`config.mk`:
```
export PLATFORM = asap7
export DESIGN_NAME = stream_mux_rr_flat
export DESIGN_NICKNAME = d
export VERILOG_FILES = /design/src/rtl/stream_mux_rr_if.sv /design/src/rtl/stream_mux_rr.sv /design/src/flat_wrapper.sv
export SDC_FILE = /design/constraint.sdc
export NUM_CORES = 1
export LEC_CHECK = 0
export BUFFER_PORTS_ARGS = -buffer_cell BUFx4_ASAP7_75t_R
export CAP_MARGIN = 20
export CORE_MARGIN = 0.75
export CORE_UTILIZATION = 49
export CORNER = WC
export CTS_CLUSTER_DIAMETER = 10
export DETAILED_ROUTE_END_ITERATION = 8
export HOLD_SLACK_MARGIN = 2.0
export PLACE_DENSITY = 0.89
export SYNTH_ARGS = -nofsm -noshare
export SYNTH_HDL_FRONTEND = slang
export SYNTH_SLANG_ARGS = --single-unit
```
`constraint.sdc`:
```
# times in ps, capacitances in fF
create_clock -name clk -period 640 [get_ports clk]
set_input_delay 128 -clock clk [delete_from_list [all_inputs] [get_ports clk]]
set_output_delay 128 -clock clk [all_outputs]
set_load 3 [all_outputs]
```
`src/rtl/stream_mux_rr_if.sv`:
```
// Stream bundle between N producers and one consumer of the round-robin stream mux.
// The slave modport is the mux; the master modport is the surrounding producers/consumer.
interface stream_mux_rr_if #(
  parameter int WIDTH    = 8,
  parameter int CHANNELS = 4
);
  localparam int SEL_W = $clog2(CHANNELS);

  logic [CHANNELS*WIDTH-1:0] in_data;
  logic [CHANNELS-1:0]       in_valid;
  logic [CHANNELS-1:0]       in_ready;
  logic [WIDTH-1:0]          out_data;
  logic [SEL_W-1:0]          out_chan;
  logic                      out_valid;
  logic                      out_ready;

  modport slave (
    input  in_data, in_valid, out_ready,
    output in_ready, out_data, out_chan, out_valid
  );

  modport master (
    output in_data, in_valid, out_ready,
    input  in_ready, out_data, out_chan, out_valid
  );
endinterface

```
`src/rtl/stream_mux_rr.sv`:
```
// N:1 valid/ready stream mux, fixed-select or round-robin, one registered output stage (1-cycle latency).
// in_ready is combinational; a stalled output holds its beat and blocks all inputs until drained.
module stream_mux_rr #(
  parameter  int WIDTH    = 8,
  parameter  int CHANNELS = 4,
  localparam int SEL_W    = $clog2(CHANNELS)
) (
  input  logic             clk,
  input  logic             rst_n,
  input  logic             mode,
  input  logic [SEL_W-1:0] sel,
  stream_mux_rr_if.slave   bus
);
  localparam logic [SEL_W:0]   CH_L   = (SEL_W+1)'(CHANNELS);
  localparam logic [SEL_W-1:0] LAST_CH = SEL_W'(CHANNELS - 1);

  logic [SEL_W-1:0]    rr_ptr;
  logic [WIDTH-1:0]    out_data_q;
  logic [SEL_W-1:0]    out_chan_q;
  logic                out_valid_q;

  logic                load_ok;
  logic [CHANNELS-1:0] grant;
  logic                found;
  logic [SEL_W:0]      scan;
  logic [CHANNELS-1:0] rdy;
  logic [CHANNELS-1:0] acc;
  logic                acc_any;
  logic [SEL_W-1:0]    acc_idx;
  logic [WIDTH-1:0]    acc_dat;
  logic [SEL_W-1:0]    next_ptr;

  assign load_ok = !out_valid_q || bus.out_ready;

  // An out-of-range sel matches no channel, so nothing is granted rather than stalling.
  always_comb begin
    grant = '0;
    found = 1'b0;
    scan  = '0;
    if (!mode) begin
      for (int i = 0; i < CHANNELS; i++) begin
        if (sel == SEL_W'(i)) grant[i] = 1'b1;
      end
    end else begin
      for (int k = 0; k < CHANNELS; k++) begin
        scan = {1'b0, rr_ptr} + (SEL_W+1)'(k);
        if (scan >= CH_L) scan = scan - CH_L;
        if (!found && bus.in_valid[scan]) begin
          grant[scan] = 1'b1;
          found       = 1'b1;
        end
      end
    end
  end

  assign rdy          = grant & {CHANNELS{load_ok & rst_n}};
  assign bus.in_ready = rdy;
  assign acc          = bus.in_valid & rdy;
  assign acc_any      = |acc;

  always_comb begin
    acc_idx = '0;
    acc_dat = '0;
    for (int i = 0; i < CHANNELS; i++) begin
      if (acc[i]) begin
        acc_idx = SEL_W'(i);
        acc_dat = bus.in_data[i*WIDTH +: WIDTH];
      end
    end
  end

  assign next_ptr = (acc_idx == LAST_CH) ? '0 : acc_idx + SEL_W'(1);

  always_ff @(posedge clk) begin
    if (!rst_n) begin
      out_valid_q <= 1'b0;
      out_data_q  <= '0;
      out_chan_q  <= '0;
      rr_ptr      <= '0;
    end else if (acc_any) begin
      out_valid_q <= 1'b1;
      out_data_q  <= acc_dat;
      out_chan_q  <= acc_idx;
      if (mode) rr_ptr <= next_ptr;
    end else if (bus.out_ready) begin
      out_valid_q <= 1'b0;
    end
  end

  assign bus.out_data  = out_data_q;
  assign bus.out_chan  = out_chan_q;
  assign bus.out_valid = out_valid_q;
endmodule
```
`src/flat_wrapper.sv`:
```
// flat-port wrapper written by rule: the top's interface ports become plain ports
module stream_mux_rr_flat 
#(
  parameter  int WIDTH    = 8,
  parameter  int CHANNELS = 4,
  localparam int SEL_W    = $clog2(CHANNELS)
)
  (clk, rst_n, mode, sel, bus_in_data, bus_in_valid, bus_out_ready, bus_in_ready, bus_out_data, bus_out_chan, bus_out_valid);
  stream_mux_rr_if #(.WIDTH(WIDTH), .CHANNELS(CHANNELS)) bus_i ();
  input  logic clk;
  input  logic rst_n;
  input  logic mode;
  input  logic [SEL_W-1:0] sel;
  input wire logic [$bits(bus_i.in_data)-1:0] bus_in_data;
  input wire logic [$bits(bus_i.in_valid)-1:0] bus_in_valid;
  input wire logic [$bits(bus_i.out_ready)-1:0] bus_out_ready;
  output wire logic [$bits(bus_i.in_ready)-1:0] bus_in_ready;
  output wire logic [$bits(bus_i.out_data)-1:0] bus_out_data;
  output wire logic [$bits(bus_i.out_chan)-1:0] bus_out_chan;
  output wire logic [$bits(bus_i.out_valid)-1:0] bus_out_valid;
  assign bus_i.in_data = bus_in_data;
  assign bus_i.in_valid = bus_in_valid;
  assign bus_i.out_ready = bus_out_ready;
  assign bus_in_ready = bus_i.in_ready;
  assign bus_out_data = bus_i.out_data;
  assign bus_out_chan = bus_i.out_chan;
  assign bus_out_valid = bus_i.out_valid;
  stream_mux_rr #(.WIDTH(WIDTH), .CHANNELS(CHANNELS)) u_core (.clk(clk), .rst_n(rst_n), .mode(mode), .sel(sel), .bus(bus_i));
endmodule
```
==> impl_metrics.py, run 1 <==
metrics = {
    "cts": {
        "cts_resized": 0,
        "clock_sinks": 13,
        "clk_latency_ps": 60,
        "cts_setup_buffers": 0,
        "cts_buffers": 3,
        "path_clk_slew_ps": 36,
        "cts_tree": "done",
        "clock-root-buffer": "BUFx2",
        "htree_levels": 1,
        "ctsHoldBuffers": 0,
        "cts_buffer_depth": 2,
    },
    "setup_path": {
        "endpoint_kind": "output port",
        "crit_type": "flip-flop to output port",
        "worstPathRequired_ps": 512,
        "max_stage_delay_ps": 106,
        "rrSetupSlack_ps": 141,
        "crit_slowest_cell": "DFFHQNx1",
        "crit_path_cell_trace": "INVx1 > AO21x1 > AO22x1 > AO32x1 > AND2x2 > BUFx4",
        "crit_fanout": 5,
        "crit_buf_inv": 2,
        "r2r-start": "u_core.rr_ptr[1]",
        "timing.rr.end": "u_core.bus.out_data[1]",
        "start_kind": "flip-flop",
        "r2r_cells": 6,
        "cp-startpoint": "u_core.rr_ptr[0]",
        "crit_family": "compound AO/OA/AOI/OAI gates",
        "worstPathArrival_ps": 423,
    },
    "flow_run": {
        "cap_violations": 0,
    },
    "timing": {
        "timing.final.crit_share_pct": 86.1,
        "worst_slew_pin_slew_ps": 178,
        "rsz0062_at_grt": "no",
        "setup-violations-final": 0,
        "hold_viol": 0,
        "fmax_mhz": 1810,
        "tns_ps": 0,
        "maxSlewViolCount": 0,
        "timing.final.crit_period_ps": 551,
        "fin_hold_ws_ps": 105,
        "worst_slack_ps": 88.9,
        "skew_ps": 3.92,
        "slew_headroom_pct": 44.4,
    },
    "power_and_ir_drop": {
        "irDropWorstVdd_mv": 1.99,
        "leakage_nw": 301,
        "power_density_nw_per_um2": 2830,
    },
    "min_path": {
        "min_from": "u_core.rr_ptr[0]",
        "hold_path.class": "flip-flop to flip-flop",
        "min_delay_worst_endpoint": "u_core.rr_ptr[0]",
        "hold_depth": 1,
    },
    "placed_design": {
        "place.gp.congestion": 0.494,
        "dp_cells": 211,
        "numPortBuffers": 56,
        "dp_hpwl_um": 311,
        "dp_slack_ps": 88.5,
    },
    "layout": {
        "layoutNonFillerInstCount": 215,
        "antenna_cells": 0,
        "final-seq-area_um2": 3.79,
        "area_growth_pct": 27.9,
        "nFillCells": 178,
        "fin_util_pct": 65.4,
        "drive_gt1_share_pct": 56.6,
        "nNetsFinal": 216,
        "multi_input_area_um2": 9.83,
    },
    "logic_synthesis": {
        "synth_nets": 176,
        "ys_types": 30,
        "synth_area_per_cell_um2": 0.126,
        "yosysWarnings": 1,
        "syn-instance-count": 134,
        "synth_largest_area_cell": "DFFHQNx1",
        "synth_area_leaders": "DFFHQNx1, BUFx6f, AO222x2",
        "ys_seq_area_share_pct": 22.4,
        "synth_area_um2": 16.9,
        "ys_seq_elements": 13,
        "yosys.area.top_type_share_pct": 22.4,
    },
    "floorplan": {
        "die_w_um": 7.38,
        "ios": 57,
        "die_h_um": 7.38,
        "num_rows": 21,
        "die_area_um2": 54.4,
        "start_util_pct": 51.1,
        "design.core.area_um2": 33.1,
    },
    "detailed_routing": {
        "wl_per_cell_um": 1.82,
        "wl_m3_um": 190,
        "wl_m2_um": 131,
        "dr.pass1.iters": 4,
        "route.detailed.drc": 0,
        "ant_nets": 0,
        "dr_wl_m4_um": 46,
        "first_iter_violations": 49,
        "drt-total-wl_um": 391,
        "vias_per_cell": 7.08,
        "num_vias": 1522,
    },
    "grt": {
        "grt_first_pass_wirelength_um": 600,
        "globalRouteTotalUtil_pct": 8.78,
        "overflow": 0,
        "grt_pass1_vias": 1415,
        "grt_max_degree": 19,
    },
    "status": {
        "outcome": "complete, no violations",
    },
}
==> worst register-to-register path: cells and delay by family (launching register included) <==
kind / cells / stage delay (ps)
AOI/OAI and AO/OA: 6 / 349
DFF: 1 / 132
==> synth_stat cells <==
cell / number
AND2x2: 6
AND2x4: 2
AND3x1: 1
AND4x1: 1
AND5x1: 1
AO211x2: 1
AO21x1: 3
AO222x2: 8
AO22x1: 1
AO31x2: 1
AO32x1: 11
AOI211x1: 2
AOI21x1: 3
AOI221x1: 1
BUFx2: 6
BUFx3: 2
BUFx6f: 13
DFFHQNx1: 13
INVx1: 18
NAND2x1: 3
NOR2x1: 4
NOR2x2: 1
OA211x2: 12
OA21x2: 4
OAI21x1: 3
OAI22x1: 1
OR2x2: 2
OR3x1: 1
OR4x1: 8
OR4x2: 1
==> through the flow <==
stage / area (um^2) / power (W)
3_3_place_gp: 21.3 / 0.0000505
4_1_cts: 21.6 / 0.0000613
5_1_grt: 21.6 / 0.0000631
3_5_place_dp: 21.3 / 0.0000509
6_report: 21.6 / 0.0000612
2_1_floorplan: 16.9 / 0.0000451
==> how the worst max path moves through the flow <==
stage	depth (start not counted)	endpoint
floorplan	10	u_core.bus.out_data[0]
global placement	7	u_core.bus.out_chan[1]
detailed placement	7	u_core.bus.out_data[1]
CTS	6	bus_in_ready[2]
global route	6	bus_in_ready[2]
finish	6	bus_in_ready[2]
==> layout by cell type, fill, tap and decap left out <==
master    count
AO32x1       11
AO21x1        3
OR4x2         1
OR3x1         1
AND4x1        1
AND2x2        6
BUFx2         4
AO222x2       8
AND3x1        1
OR2x2         2
INVx1        18
AO31x2        1
OAI22x1       1
NOR2x2        1
AOI221x1      1
OAI21x1       3
OR4x1         8
DFFHQNx1     13
AO211x2       1
OA21x2        4
NOR2x1        4
AOI21x1       3
BUFx4        56
AND2x4        2
AO22x1        1
OA211x2      12
AND5x1        1
NAND2x1       3
AOI211x1      2
==> per-layer routing <==
layer | share of wire [%] | track usage, %
M5 | 5.9 | 3.38
M3 | 49 | 18.4
M6 | 0 | 0
M2 | 34 | 18.5
M7 | 0 | 0
M4 | 12 | 2.41
==> layout make-up <==
class / instances / area share, %
multi-input combinational: 82 / 45.4
sequential: 13 / 17.5
timing repair buffer: 56 / 26.4
clock buffer: 4 / 1.35
inverter: 18 / 3.64
tap: 42 / 5.66
==> power by group <==
part | total, W | leakage, nW | switching, W | internal, W
combinational | 0.0000271 | 262 | 0.0000110 | 0.0000158
clock | 0.0000109 | 3.77 | 0.00000601 | 0.00000493
sequential | 0.0000231 | 35.0 | 0.00000106 | 0.0000220
==> cells by family after synthesis <==
family / share of synthesized area (%)
buf+inv: 19.5
simple gates: 18.2
flops: 22.4
compound gates: 39.9
==> state kept, by name, indices dropped and copies added, names as in the netlist <==
| register | count |
|---|---|
| u_core.rr_ptr | 2 |
| u_core.bus.out_chan | 2 |
| u_core.bus.out_data | 8 |
| u_core.bus.out_valid | 1 |
(Power assumes the default switching activity.)
==> run 2, diff against run 1 <==
- CORE_ASPECT_RATIO: unset -> 0.9
- CORE_MARGIN: 0.75 -> 0.5
- CORE_UTILIZATION: 49 -> 46
- PLACE_DENSITY: 0.89 -> 0.85
==> impl_metrics.py, run 2 (synthesis results as in run 1) <==
metrics = {
    "floorplan": {
        "ios": 57,
        "design.core.area_um2": 35.8,
        "num_rows": 21,
        "die_area_um2": 49.9,
        "die_w_um": 7.39,
        "die_h_um": 6.75,
        "start_util_pct": 47.2,
    },
    "layout": {
        "layout_commonest_cell": "BUFx4",
        "nFillCells": 192,
        "finalInstanceArea_um2": 21.6,
        "layout_common_cells": "BUFx4, INVx1, DFFHQNx1",
        "final-seq-area_um2": 3.79,
        "nNetsFinal": 216,
        "drive_gt1_share_pct": 56.6,
        "multi_input_area_um2": 9.83,
        "area_growth_pct": 27.9,
        "antenna_cells": 0,
        "largest_reg_flops": 8,
    },
    "timing": {
        "tns_ps": 0,
        "rsz0062_at_grt": "no",
        "fmax_mhz": 1810,
        "maxSlewViolCount": 0,
        "fin_hold_ws_ps": 108,
        "worst_slew_pin_slew_ps": 178,
        "skew_ps": 5.64,
        "setup-violations-final": 0,
        "timing.final.crit_share_pct": 86.5,
        "hold_viol": 0,
        "timing.final.crit_period_ps": 554,
        "slew_headroom_pct": 44.5,
    },
    "status": {
        "outcome": "complete, no violations",
    },
    "detailed_routing": {
        "num_vias": 1512,
        "wl_m3_um": 181,
        "vias_per_cell": 7.03,
        "drt-total-wl_um": 379,
        "dr_wl_m4_um": 50,
        "wl_per_cell_um": 1.76,
        "dr.pass1.iters": 4,
        "ant_nets": 0,
        "route.detailed.drc": 0,
        "first_iter_violations": 34,
        "wl_m2_um": 126,
    },
    "cts": {
        "cts_tree": "done",
        "clock-root-buffer": "BUFx2",
        "cts_setup_buffers": 0,
        "ctsHoldBuffers": 0,
        "cts_buffers": 3,
        "path_clk_slew_ps": 34,
        "cts_buffer_depth": 2,
        "clock_sinks": 13,
        "clk_latency_ps": 62,
        "htree_levels": 1,
        "cts_resized": 0,
    },
    "power_and_ir_drop": {
        "power_density_nw_per_um2": 2830,
        "irDropWorstVdd_mv": 0.904,
        "power_w": 0.0000613,
        "leakage_nw": 301,
    },
    "flow_run": {
        "cap_violations": 0,
    },
    "setup_path": {
        "crit_path_cell_trace": "INVx1 > AO21x1 > AO22x1 > AO32x1 > AND2x2 > BUFx4",
        "crit_fanout": 5,
        "crit_slowest_cell": "DFFHQNx1",
        "endpoint_kind": "output port",
        "cp-startpoint": "u_core.rr_ptr[0]",
        "start_kind": "flip-flop",
        "max_stage_delay_ps": 107,
        "crit_type": "flip-flop to output port",
        "worstPathRequired_ps": 512,
        "r2r-start": "u_core.rr_ptr[1]",
        "worstPathArrival_ps": 426,
    },
    "placed_design": {
        "place.gp.congestion": 0.504,
        "placed_area_um2": 21.3,
        "numPortBuffers": 56,
        "dp_hpwl_um": 301,
    },
    "grt": {
        "grt_pass1_vias": 1416,
        "grt_first_pass_wirelength_um": 593,
        "grt_max_degree": 19,
        "globalRouteTotalUtil_pct": 9.70,
        "overflow": 0,
    },
    "min_path": {
        "min_from": "u_core.rr_ptr[0]",
        "hold_path.class": "flip-flop to flip-flop",
    },
}
run 2: cell counts in the layout (fill, tap and decap cells not counted):
Identical to the previous run, type by type.
run 2: path summary, 6_finish.rpt:
kind	end	slack (ps)	depth (start not counted)
worst max register to register	u_core.bus.out_data[6]	137	6
worst max-delay path	bus_in_ready[2]	86	6
worst min-delay path	u_core.rr_ptr[0]	108	1
worst min register to register	u_core.rr_ptr[0]	108	1
run 2: power by group:
part           internal (W)  leakage, nW  switching (W)
clock network    0.00000493         3.77     0.00000603
logic             0.0000158          262      0.0000111
registers         0.0000220         35.0     0.00000108
total             0.0000428          301      0.0000182
run 2: area by class of cell:
type	instances	area share (%)
tap	42	5.66
inverter	18	3.64
timing repair buffer	56	26.4
multi-input combinational	82	45.4
sequential	13	17.5
clock buffer	4	1.35
run 2: metal layers:
metal	vias up	track usage, %	part of all wire [%]
M7	-	0	0
M6	0	0	0
M5	0	3.67	5.5
M4	27	2.92	13
M3	141	20.0	48
M2	762	20.7	33
M1	582	-	-
run 2: worst max-delay path: cells and delay by family, from the launching register on:
| kind | cells | cell delay [ps] |
|---|---|---|
| AND/OR/NAND/NOR | 1 | 31 |
| buffers and inverters | 2 | 81 |
| AO/OA/AOI/OAI | 3 | 146 |
| flip-flops | 1 | 107 |
run 2: stage by stage:
step | instances | utilization (%) | setup slack [ps]
final | 215 | 60.4 | 86.2
after floorplan | 134 | - | 121
after global routing | 215 | 60.4 | 72.9
after global placement | 211 | 59.6 | 95.2
after CTS | 215 | 60.4 | 88.2
after detailed placement | 211 | 59.6 | 86.6
